==> src/rtl/gpio_pkg.sv <==
// Shared GPIO definitions: register offsets, the bridge
// state encoding and the default highest legal offset.
package gpio_pkg;

  localparam logic [31:0] RGPIO_IN    = 32'h00;
  localparam logic [31:0] RGPIO_OUT   = 32'h04;
  localparam logic [31:0] RGPIO_OE    = 32'h08;
  localparam logic [31:0] RGPIO_INTE  = 32'h0C;
  localparam logic [31:0] RGPIO_PTRIG = 32'h10;
  localparam logic [31:0] RGPIO_AUX   = 32'h14;
  localparam logic [31:0] RGPIO_CTRL  = 32'h18;
  localparam logic [31:0] RGPIO_INTS  = 32'h1C;
  localparam logic [31:0] RGPIO_ECLK  = 32'h20;
  localparam logic [31:0] RGPIO_NEC   = 32'h24;

  localparam logic [31:0] MAX_OFFS_DEF = RGPIO_NEC;

  typedef enum logic [2:0] {
    IDLE,
    WR_ACC,
    RD_WAIT,
    RD_CAPT,
    RD_DONE,
    ERR_ACC
  } bridge_state_e;

endpackage

==> src/rtl/gpio_addr_check.sv <==
// Combinational access checker for the GPIO bridge.
// Ports: offs (register offset), write (access kind), err (illegal).
module gpio_addr_check
  import gpio_pkg::*;
#(
  parameter logic [31:0] MAX_OFFS = MAX_OFFS_DEF
) (
  input  logic [31:0] offs,
  input  logic        write,
  output logic        err
);

  logic misaligned;
  logic out_of_range;
  logic ro_write;

  always_comb begin
    misaligned   = offs[1:0] != 2'b00;
    out_of_range = offs > MAX_OFFS;
    ro_write     = write && (offs == RGPIO_IN);
    err          = misaligned | out_of_range | ro_write;
  end

endmodule

==> src/rtl/apb_gpio_bridge.sv <==
// APB3 slave front-end turning APB transfers into GPIO register strobes.
// Ports: sys_clk/sys_rst, APB slave (PSEL..PSLVERR), GPIO strobe side.
module apb_gpio_bridge
  import gpio_pkg::*;
#(
  parameter int          ADDR_W   = 12,
  parameter logic [31:0] MAX_OFFS = MAX_OFFS_DEF
) (
  input  logic        sys_clk,
  input  logic        sys_rst,
  input  logic        PSEL,
  input  logic        PENABLE,
  input  logic        PWRITE,
  input  logic [31:0] PADDR,
  input  logic [31:0] PWDATA,
  output logic        PREADY,
  output logic [31:0] PRDATA,
  output logic        PSLVERR,
  output logic        gpio_we,
  output logic [31:0] gpio_adr,
  output logic [31:0] gpio_dat_i,
  input  logic [31:0] gpio_dat_o
);

  bridge_state_e state;
  bridge_state_e state_nxt;

  logic [31:0] offs;
  logic        setup;
  logic        err;
  logic        latch;
  logic        we_nxt;
  logic        rdy_nxt;
  logic        slv_nxt;
  logic [31:0] rdata_nxt;
  logic        unused_paddr;

  // PSEL is decoded upstream, so upper address bits carry nothing.
  assign offs         = {{(32-ADDR_W){1'b0}}, PADDR[ADDR_W-1:0]};
  assign unused_paddr = ^PADDR[31:ADDR_W];
  assign setup        = PSEL & ~PENABLE;

  gpio_addr_check #(
    .MAX_OFFS(MAX_OFFS)
  ) u_chk (
    .offs (offs),
    .write(PWRITE),
    .err  (err)
  );

  // All outputs are registered: the values computed here are
  // what the outputs show during the cycle after the edge.
  always_comb begin
    state_nxt = state;
    latch     = 1'b0;
    we_nxt    = 1'b0;
    rdy_nxt   = 1'b0;
    slv_nxt   = 1'b0;
    rdata_nxt = '0;
    unique case (state)
      IDLE: begin
        if (setup) begin
          latch = 1'b1;
          unique case (1'b1)
            err: begin
              state_nxt = ERR_ACC;
              rdy_nxt   = 1'b1;
              slv_nxt   = 1'b1;
            end
            (~err & PWRITE): begin
              state_nxt = WR_ACC;
              we_nxt    = 1'b1;
              rdy_nxt   = 1'b1;
            end
            (~err & ~PWRITE): begin
              state_nxt = RD_WAIT;
            end
            default: ;
          endcase
        end
      end
      RD_WAIT: begin
        state_nxt = PSEL ? RD_CAPT : IDLE;
      end
      RD_CAPT: begin
        // PRDATA itself is the hold register for the read data.
        if (PSEL) begin
          state_nxt = RD_DONE;
          rdy_nxt   = 1'b1;
          rdata_nxt = gpio_dat_o;
        end else begin
          state_nxt = IDLE;
        end
      end
      default: begin
        state_nxt = IDLE;
      end
    endcase
  end

  always_ff @(posedge sys_clk) begin
    if (!sys_rst) begin
      state      <= IDLE;
      PREADY     <= 1'b0;
      PRDATA     <= '0;
      PSLVERR    <= 1'b0;
      gpio_we    <= 1'b0;
      gpio_adr   <= '0;
      gpio_dat_i <= '0;
    end else begin
      state   <= state_nxt;
      PREADY  <= rdy_nxt;
      PRDATA  <= rdata_nxt;
      PSLVERR <= slv_nxt;
      gpio_we <= we_nxt;
      if (latch) begin
        gpio_adr   <= offs;
        gpio_dat_i <= PWDATA;
      end
    end
  end

endmodule

==> config.mk <==
export PLATFORM = ihp-sg13g2
export DESIGN_NAME = apb_gpio_bridge
export DESIGN_NICKNAME = d
export VERILOG_FILES = /design/src/rtl/gpio_pkg.sv /design/src/rtl/gpio_addr_check.sv /design/src/rtl/apb_gpio_bridge.sv
export SDC_FILE = /design/constraint.sdc
export NUM_CORES = 1
export LEC_CHECK = 0
export ABC_AREA = 1
export BUFFER_PORTS_ARGS = -buffer_cell sg13g2_buf_2
export CORE_MARGIN = 22
export CORE_UTILIZATION = 50
export CTS_CLUSTER_SIZE = 8
export DETAILED_ROUTE_END_ITERATION = 7
export PLACE_DENSITY = 0.87
export SLEW_MARGIN = 20
export SYNTH_ARGS = -nofsm -noshare
export SYNTH_HDL_FRONTEND = slang
export SYNTH_SLANG_ARGS = --single-unit
==> constraint.sdc <==
create_clock -name sys_clk -period 1.8 [get_ports sys_clk]
set_clock_uncertainty 0.15 [all_clocks]
set_input_delay 0.54 -clock sys_clk [delete_from_list [all_inputs] [get_ports sys_clk]]
set_output_delay 0.54 -clock sys_clk [all_outputs]
set_load 0.01 [all_outputs]
; After elaboration in Yosys (flattened, before gate mapping)
; Cells that the tools add are included.
[word_totals]
out_inout_bits = 99
ff_bits = 82
elab_cells = 41
[op_classes]
n_eq_ne = 4
muxes = 13
bitwise = 8
magnitude_cmp = 1
reduce_logical = 8
[op_table]
columns = operator, count
row1 = zero test 32 bit, 1
row2 = case mux 3 bit (3 select lines), 2
row3 = "> comparator 12 x 6 -> 1 bit, second input constant", 1
row4 = two-way mux 1 bit, 7
row5 = "== test 3 x 2 -> 1 bit, second input constant", 2
row6 = two-way mux 3 bit, 2
row7 = AND reduction 3 bit, 2
row8 = "!= test 4 bit, second input constant", 1
row9 = bitwise AND 1 bit, 3
row10 = zero test 3 bit, 1
row11 = inverter 1 bit, 3
row12 = two-way mux 2 bit, 1
row13 = "!= test 2 bit, second input constant", 1
row14 = OR 1 bit, 2
row15 = case mux 1 bit (2 select lines), 1
row16 = AND reduction 2 bit, 1
row17 = nonzero test 2 bit, 1
row18 = OR reduction 2 bit, 1
row19 = logical AND 1 bit, 1

; Depth between registers and ports, before layout
; Gate-level depths: netlist of the first run.
[depth]
depth_word = 9
depth_mapped = 6

; Modules after synthesis
; Synthesis of the first run repeated with hierarchy kept, for this count alone.
[hier_totals]
hier_cells = 445
hier_area_um2 = 6909.2
[modules_own_cells]
columns = module, cells_each, area_each_um2, instances, seq_area_each_um2
row1 = apb_gpio_bridge, 415, 6637.1, 1, 4017.1
row2 = gpio_addr_check, 30, 272.2, 1, 0.0

; Worst setup path after synthesis of the first run
; No wires, ideal clock.
[synth_path]
kind = input to register
from = input PSEL
to = register gpio_adr[0]
stages = 6
setup_ns = 0.123
path_slack_ns = 0.485
arrival_time_ns = 1.042
cell_sequence = nor2b_1 nand2_2 buf_8 buf_8 o21ai_1 a21oi_2
[synth_via]
elab_chain_cells = 3
[synth_rtl]
columns = element, line_no
row1 = start: declaration, apb_gpio_bridge.sv:11  ; input logic PSEL,
row2 = bitwise AND 1 bit, apb_gpio_bridge.sv:41  ; assign setup = PSEL & ~PENABLE;
row3 = two-way mux 1 bit, apb_gpio_bridge.sv:62  ; if (setup) begin
row4 = two-way mux 1 bit, apb_gpio_bridge.sv:60  ; unique case (state)
row5 = end signal: assignment, apb_gpio_bridge.sv:117  ; gpio_adr <= offs;
row6 = end: declaration, apb_gpio_bridge.sv:20  ; output logic [31:0] gpio_adr,
; No other way between the ends.
; A chain may end at the register's enable or synchronous reset.

; Worst setup path in the final report of the first run
[layout_path]
from = register gpio_dat_i[7]
to = output gpio_dat_i[7]
[layout_rtl]
columns = element, line_no
row1 = start: declaration, apb_gpio_bridge.sv:21  ; output logic [31:0] gpio_dat_i,
row2 = start signal: assignment, apb_gpio_bridge.sv:109  ; gpio_dat_i <= '0;
row3 = start signal: assignment, apb_gpio_bridge.sv:118  ; gpio_dat_i <= PWDATA;
; No word-level cell between the ends.

==> results.py, run 1 <==
metrics = {
    "worst_setup_path": {
        "required_ns": 1.11,
        "slowest_delay_ns": 0.19,
        "reg2reg_slack_ns": 0.50,
        "worstReg2RegStart": "state[2]",
        "startpoint_type": "flop",
        "r2r_end": "gpio_dat_i[5]",
        "worstRegToRegCells": 6,
        "path_cells": "buf_2",
        "cp_num_buf_inv": 1,
        "crit_fanout": 2,
        "worstSetupEndpointType": "primary output",
        "worstPathArrival_ns": 0.62,
        "critical-path-top-delay-family": "flip-flops",
        "critPathKind": "reg -> out",
        "crit_slowest_cell": "dfrbpq_1",
    },
    "layout": {
        "drive_gt1_share_pct": 32.9,
        "instances_no_fill": 608,
        "area_growth_pct": 37.8,
        "multiInputGateArea_sq_um": 1510,
        "final-seq-area_sq_um": 4020,
        "diodes": 0,
        "fillers": 590,
        "nNetsFinal": 697,
    },
    "detailed_routing": {
        "final_antenna_net_count": 0,
        "totalWireLength_um": 14400,
        "vias_per_cell": 4.57,
        "avgRoutedWirePerCell_um": 23.7,
        "drc": 0,
        "firstDrtPassIters": 4,
        "num_vias": 2780,
        "first_iter_violations": 149,
    },
    "min_path": {
        "hold_class": "reg -> reg",
        "hold_path.startpoint": "gpio_dat_i[22]",
        "whs_path_depth": 2,
        "hold_end": "gpio_dat_i[22]",
    },
    "timing": {
        "worst_slack_ns": 0.488,
        "finalMaxSlewViolations": 0,
        "worstMarginPinSlew_ns": 0.284,
        "drv_fanout": 1,
        "rsz0062_at_grt": "no",
        "tns_ns": 0,
        "fin_crit_ns": 1.31,
        "max_freq_mhz": 762,
        "period_share_pct": 72.9,
        "slew_headroom_pct": 88.7,
        "finalSetupViolCount": 0,
        "hold_viol": 0,
        "hold_ws_ns": 0.138,
    },
    "cts": {
        "cts_setup_buffers": 0,
        "clock-root-buffer": "buf_4",
        "cts_max_level": 4,
        "numCtsBuffers": 17,
        "cts.sinks": 82,
        "cts_max_path_buffers": 2,
        "clock_latency_ns": 0.33,
        "clkTransAtPathRegs_ns": 0.03,
        "ctsHoldBuffers": 0,
        "ctsResizeCount": 0,
        "cts_tree": "done",
    },
    "floorplanning": {
        "rows": 29,
        "core_sq_um": 12300,
        "die_width_um": 156,
        "start_util_pct": 51.3,
        "ios": 200,
        "taps": 0,
        "die_area_sq_um": 24400,
        "fp.dieH_um": 156,
    },
    "logic_synthesis": {
        "syn_area_sq_um": 6290,
        "synth_seq_area_share_pct": 63.9,
        "syn_area_per_cell_sq_um": 19.3,
        "synthCells": 325,
        "yosys-top-cells-area": "dfrbpq_1 64%, o21ai_1 6.5%, nor2b_1 4.9%",
        "yosysTopAreaCell": "dfrbpq_1",
        "yosysTopAreaCellShare_pct": 63.9,
        "yosysUniqueCellTypes": 22,
        "yosysWarnings": 1,
        "ys_seq_elements": 82,
    },
    "power_and_ir_drop": {
        "vdd_drop_max_v": 0.00638,
        "p_total_w": 0.00420,
        "p_per_area_nw_per_um2": 484,
        "cellLeakagePower_nw": 277,
    },
    "global_routing": {
        "grt_pass1_vias": 2916,
        "grt_max_degree": 17,
        "grt_util_all_layers_pct": 8.04,
        "antenna_found_initial": 0,
        "grt_pass1_wl_um": 21000,
        "overflow": 0,
    },
    "placement": {
        "place_congestion": 0.587,
        "dp_cells": 577,
        "portBuffers": 159,
        "dp_hpwl_um": 12200,
        "pre_cts_ws_ns": 0.186,
    },
    "run_status": {
        "violations": "fanout limit",
        "status": "finished with violations",
    },
    "flow_run": {
        "drv_cap": 0,
    },
}
[sequential cells by signal, summed over array words and instances, names as in the netlist]
signal and cells:
state 3, PREADY 1, gpio_adr 12, gpio_dat_i 32, gpio_we 1, PRDATA 32, PSLVERR 1
[layout by cell type (no fill, tap or decap)]
master and count:
nand3_1 6, buf_1 30, nor2_1 10, inv_1 60
nand2_1 7, nor3_2 1, o21ai_1 45, dfrbpq_1 82
nand4_1 1, buf_4 2, and3_1 1, and2_1 1
a21oi_1 28, nand2_2 1, buf_2 160, nand2b_1 1
tielo 20, tiehi 82, nor2b_1 34, buf_8 16
a21oi_2 20
[cell usage after synthesis]
library cell	number
dfrbpq_1	82
inv_1	46
o21ai_1	45
nor2b_1	34
a21oi_1	28
buf_1	26
a21oi_2	20
nor2_1	10
nand2_1	7
nand3_1	6
buf_8	5
buf_16	3
buf_2	3
buf_4	2
and2_1	1
and3_1	1
nand2_2	1
nand2b_1	1
nand4_1	1
nor3_2	1
tiehi	1
tielo	1
[kinds of logic (layout without fill, tap and decap cells)]
kind of cell	after synthesis	in the layout	share of synthesized area, %
flops	82	82	63.9
other cells	2	102	0.231
compound gates	93	93	15.1
simple gates	63	63	8.83
buf+inv	85	268	11.9
[cell type report]
class / instances / share of cell area (%)
tie: 102 / 8.54
inverter: 46 / 2.89
timing repair buffer: 191 / 19.4
multi-input combinational: 156 / 17.4
clock inverter: 14 / 0.879
clock buffer: 17 / 4.52
sequential: 82 / 46.3
[metrics by stage]
stage	instance area [sq um]	utilization, %
floorplan	7010	-
global placement	8200	66.9
detailed placement	8200	66.9
CTS	8670	70.7
global route	8670	70.7
finish	8670	70.7
[where the power goes]
| part | total, W | internal (W) | switching [W] |
|---|---|---|---|
| combinational | 0.000392 | 0.000171 | 0.000220 |
| clock | 0.00117 | 0.000693 | 0.000479 |
| sequential | 0.00263 | 0.00260 | 0.0000324 |
[how the worst max path moves through the flow]
stage | start | to | slack [ns] | cells after the start
CTS | gpio_dat_i[7] | gpio_dat_i[7] | 0.47 | 1
floorplan | PSEL | gpio_adr[0] | 0.48 | 6
detailed placement | PSEL | gpio_dat_i[5] | 0.19 | 7
global route | state[2] | gpio_dat_i[5] | 0.41 | 6
global placement | PSEL | gpio_dat_i[4] | 0.22 | 7
finish | gpio_dat_i[7] | gpio_dat_i[7] | 0.49 | 1
[layer usage]
layer | wire length, um | track usage, % | share of wire, %
Metal2 | 8990 | 23.5 | 62
Metal5 | 0 | 0 | 0
Metal4 | 200 | 0 | 1.4
Metal3 | 5220 | 10.3 | 36
Note: power is estimated with default switching activity, not from simulation.
==> run 2: changes to the inputs <==
- CORE_UTILIZATION: 50 -> 42
- PLACE_DENSITY: 0.87 -> 0.78
- clock period: 1.8 -> 1.1 ns (I/O delays scaled with it)
==> results.py, run 2 (synthesis gave the netlist of run 1 again) <==
metrics = {
    "floorplanning": {
        "die_area_sq_um": 27700,
        "core_sq_um": 14700,
        "start_util_pct": 42.6,
        "ios": 200,
        "fp.dieH_um": 166,
        "taps": 0,
        "die_width_um": 166,
        "rows": 32,
    },
    "layout": {
        "fillers": 655,
        "final_common_cell": "buf_2",
        "finish.utilization_pct": 69.5,
        "diodes": 0,
        "top_regs": "PRDATA (32), gpio_dat_i (32), gpio_adr (12)",
        "final_cell_mix": "149 x buf_2, 82 x tiehi, 63 x dfrbpq_1",
        "area_growth_pct": 63.0,
        "nNetsFinal": 782,
        "drive_gt1_share_pct": 36.8,
        "fin_area_sq_um": 10300,
    },
    "min_path": {
        "hold_path.startpoint": "gpio_dat_o[21]",
        "hold_class": "in -> reg",
    },
    "cts": {
        "cts_tree": "done",
        "cts_max_level": 4,
        "numCtsBuffers": 17,
        "cts.sinks": 82,
        "clock-root-buffer": "buf_4",
        "clock_latency_ns": 0.33,
        "clkTransAtPathRegs_ns": 0.04,
        "cts_max_path_buffers": 2,
    },
    "worst_setup_path": {
        "critical-path-top-delay-family": "simple AND/OR/NAND/NOR gates",
        "cp_num_buf_inv": 2,
        "path_cells": "nor3_2 > nand2_2 > buf_8 > buf_16 > o21ai_1 > a21oi_2",
        "slowest_delay_ns": 0.20,
        "worstPathArrival_ns": 1.21,
        "crit_fanout": 8,
        "required_ns": 1.16,
        "worstReg2RegStart": "state[1]",
        "worstSetupEndpointType": "flop",
        "cp-startpoint": "state[1]",
        "startpoint_type": "flop",
        "critPathKind": "reg -> reg",
        "crit_slowest_cell": "dfrbpq_2",
    },
    "global_routing": {
        "grt_max_degree": 17,
        "antenna_found_initial": 0,
        "grt_pass1_vias": 3202,
        "overflow": 0,
        "grt_util_all_layers_pct": 8.03,
        "grt_pass1_wl_um": 24200,
    },
    "placement": {
        "portBuffers": 159,
        "dp_hpwl_um": 12200,
        "dpl-instance-area_sq_um": 8500,
        "pre_cts_ws_ns": -0.173,
        "place_congestion": 0.602,
    },
    "power_and_ir_drop": {
        "vdd_drop_max_v": 0.0175,
        "cellLeakagePower_nw": 377,
        "p_per_area_nw_per_um2": 715,
    },
    "timing": {
        "max_freq_mhz": 870,
        "hold_viol": 0,
        "tns_ns": -0.109,
        "worst_slack_ns": -0.0494,
        "rsz0062_at_grt": "yes",
        "period_share_pct": 104,
        "finalMaxSlewViolations": 0,
        "fin_crit_ns": 1.15,
        "worstMarginPinSlew_ns": 0.186,
        "drv_fanout": 1,
        "slew_headroom_pct": 92.6,
        "finalSetupViolCount": 12,
        "hold_ws_ns": 0.0203,
    },
    "detailed_routing": {
        "num_vias": 3258,
        "vias_per_cell": 4.70,
        "avgRoutedWirePerCell_um": 26.5,
        "final_antenna_net_count": 0,
        "totalWireLength_um": 18400,
        "routed-wl-metal4_um": 508,
        "firstDrtPassIters": 4,
        "wl_metal3_um": 7020,
        "drc": 0,
        "wl_metal2_um": 10800,
        "first_iter_violations": 107,
    },
    "flow_run": {
        "drv_cap": 0,
    },
    "run_status": {
        "violations": "fanout limit, setup timing",
        "status": "finished with violations",
    },
}
==> run 2: path summary, 6_finish.rpt <==
path,to,slack [ns],cells after the start
hold reg to reg,gpio_dat_i[4],0.14,2
setup / recovery,gpio_dat_i[17],-0.05,6
setup reg to reg,gpio_dat_i[17],-0.05,6
hold / removal,PRDATA[21],0.02,2
==> run 2: timing repair <==
item / CTS / global route
hold buffers: 31 / 0
pin swaps: 1 / 12
setup endpoints to repair: 31 / 131
setup buffers: 19 / 17
gates resized for setup: 3 / 63
endpoints found under the hold margin: 31 / 0
==> run 2: per-stage QoR <==
stage / cells / power (W)
after CTS: 676 / 0.00710
after global routing: 693 / 0.00758
after floorplan: 425 / 0.00477
final: 693 / 0.00733
after detailed placement: 595 / 0.00504
after global placement: 595 / 0.00502
==> run 2: area by class of cell <==
class	instances	area [sq um]	share of cell area, %
Sequential cell	82	4050	39.5
Clock inverter	14	76.2	0.743
Clock buffer	17	392	3.82
Timing Repair Buffer	276	3200	31.2
Inverter	46	250	2.44
Tie cell	102	740	7.22
Multi-Input combinational cell	156	1540	15.0
==> run 2: where the power goes <==
group | switching [W] | total, W | internal, W
clock network | 0.000846 | 0.00198 | 0.00113
registers | 0.0000656 | 0.00434 | 0.00427
logic | 0.000449 | 0.00102 | 0.000567
total | 0.00136 | 0.00733 | 0.00597
==> run 2: layer usage <==
metal	part of all wire (%)	up-vias	global-route usage (%)
Metal4	2.8	0	0
Metal1	-	1702	-
Metal5	0	-	0
Metal3	38	76	11.2
Metal2	59	1480	22.3
==> run 3: changes to the inputs <==
- GPL_TIMING_DRIVEN: default -> 0
==> results.py, run 3 (synthesis gave the netlist of run 1 again) <==
metrics = {
    "placement": {
        "pre_cts_ws_ns": -0.721,
        "portBuffers": 159,
        "dp_hpwl_um": 12800,
        "dpl-instance-area_sq_um": 8580,
        "place_congestion": 0.596,
    },
    "layout": {
        "final_cell_mix": "150 x buf_2, 82 x tiehi, 77 x buf_1",
        "top_regs": "PRDATA (32), gpio_dat_i (32), gpio_adr (12)",
        "nNetsFinal": 813,
        "multiInputGateArea_sq_um": 1550,
        "finish.utilization_pct": 73.1,
        "area_growth_pct": 71.4,
        "fin_area_sq_um": 10800,
        "drive_gt1_share_pct": 36.6,
        "fillers": 624,
        "final-seq-area_sq_um": 4050,
        "final_common_cell": "buf_2",
    },
    "cts": {
        "clock_latency_ns": 0.33,
        "cts.sinks": 82,
        "cts_max_level": 4,
        "numCtsBuffers": 17,
        "clock-root-buffer": "buf_4",
        "cts_tree": "done",
        "cts_max_path_buffers": 2,
        "clkTransAtPathRegs_ns": 0.04,
    },
    "min_path": {
        "hold_class": "in -> reg",
    },
    "global_routing": {
        "grt_pass1_vias": 3485,
        "overflow": 0,
        "antenna_found_initial": 0,
        "grt_util_all_layers_pct": 8.63,
        "grt_max_degree": 17,
        "grt_pass1_wl_um": 26000,
    },
    "power_and_ir_drop": {
        "cellLeakagePower_nw": 353,
        "p_clk_share_pct": 26.9,
        "pwr-share-seq_pct": 57.4,
        "power.internal_w": 0.00610,
        "switchingPower_w": 0.00146,
        "combPwrFrac_pct": 15.7,
        "vdd_drop_max_v": 0.0104,
        "p_per_area_nw_per_um2": 701,
        "swShare_pct": 19.3,
    },
    "detailed_routing": {
        "wl_metal3_um": 7920,
        "drc": 0,
        "firstDrtPassIters": 4,
        "num_vias": 3505,
        "totalWireLength_um": 20100,
        "routed-wl-metal4_um": 499,
        "final_antenna_net_count": 0,
        "avgRoutedWirePerCell_um": 27.7,
        "vias_per_cell": 4.83,
        "first_iter_violations": 155,
        "wl_metal2_um": 11700,
    },
    "timing": {
        "hold_viol": 0,
        "period_share_pct": 109,
        "fin_crit_ns": 1.20,
        "max_freq_mhz": 835,
        "rsz0062_at_grt": "yes",
        "slew_headroom_pct": 92.2,
        "finalMaxSlewViolations": 0,
        "finalSetupViolCount": 55,
        "drv_fanout": 1,
        "worstMarginPinSlew_ns": 0.195,
        "worst_slack_ns": -0.0979,
    },
    "floorplanning": {
        "start_util_pct": 42.6,
        "ios": 200,
        "fp.dieH_um": 166,
        "die_area_sq_um": 27700,
        "die_width_um": 166,
        "core_sq_um": 14700,
        "taps": 0,
        "rows": 32,
    },
    "worst_setup_path": {
        "worstSetupEndpointType": "flop",
        "startpoint_type": "flop",
        "crit_fanout": 8,
        "slowest_delay_ns": 0.20,
        "path_cells": "nor3_2 > nand2_2 > buf_8 > buf_8 > buf_8 > buf_16 > o21ai_1 > a21oi_1",
        "crit_slowest_cell": "dfrbpq_2",
        "required_ns": 1.17,
        "worstPathArrival_ns": 1.27,
        "crit_path_frequent_cell": "buf_8",
        "critPathKind": "reg -> reg",
    },
    "flow_run": {
        "drv_cap": 0,
    },
    "run_status": {
        "violations": "fanout limit, setup timing",
        "status": "finished with violations",
    },
}
==> run 3: area by class of cell <==
type | instances | share of cell area, %
sequential | 82 | 37.6
timing repair buffer | 270 | 30.1
multi-input combinational | 156 | 14.4
tie | 102 | 6.87
buffer | 37 | 4.34
clock buffer | 17 | 3.64
inverter | 46 | 2.32
clock inverter | 14 | 0.707
antenna | 1 | 0.0505
==> run 3: what timing repair did <==
item	CTS	global route
setup endpoints to repair	116	141
pin swaps	26	16
hold buffers	31	2
endpoints found under the hold margin	31	2
setup buffers	38	23
gates resized for setup	47	57
==> run 3: per-stage QoR <==
stage	TNS (ns)	power [W]	hold slack (ns)	instances
after floorplan	0	0.00477	0.141	425
after global placement	-7.71	0.00505	0.124	584
after detailed placement	-24.93	0.00510	0.127	601
after CTS	-2.16	0.00732	0.00264	701
after global routing	-7.01	0.00779	0.00779	724
final	-2.53	0.00756	0.0222	725
==> run 3: power groups by stage <==
stage | registers, W | logic [W] | clock network, W
2_1_floorplan | 0.00438 | 0.000386 | 0
3_3_place_gp | 0.00435 | 0.000702 | 0
3_5_place_dp | 0.00435 | 0.000742 | 0
4_1_cts | 0.00431 | 0.000992 | 0.00202
5_1_grt | 0.00435 | 0.00127 | 0.00217
6_report | 0.00434 | 0.00119 | 0.00203
==> run 3: per-layer routing <==
metal | GRT usage [%] | share of wire [%] | vias up
Metal5 | 0 | 0 | -
Metal3 | 12.7 | 39 | 98
Metal2 | 23.1 | 58 | 1633
Metal4 | 0 | 2.5 | 0
Metal1 | - | - | 1774
==> run 3: final timing paths <==
path,start,endpoint,slack [ns],depth (start not counted)
worst min register to register,gpio_dat_i[28],gpio_dat_i[28],0.14,2
worst max-delay path,state[0],gpio_dat_i[16],-0.1,8
worst min-delay path,PWRITE,gpio_we,0.02,3
worst max register to register,state[0],gpio_dat_i[16],-0.1,8
==> run 3: worst max-delay path, delay by kind of cell, from the launching register on <==
kind	cells	cell delay, ns
compound gates	2	0.17
buf+inv	4	0.33
flops	1	0.20
simple gates	2	0.22
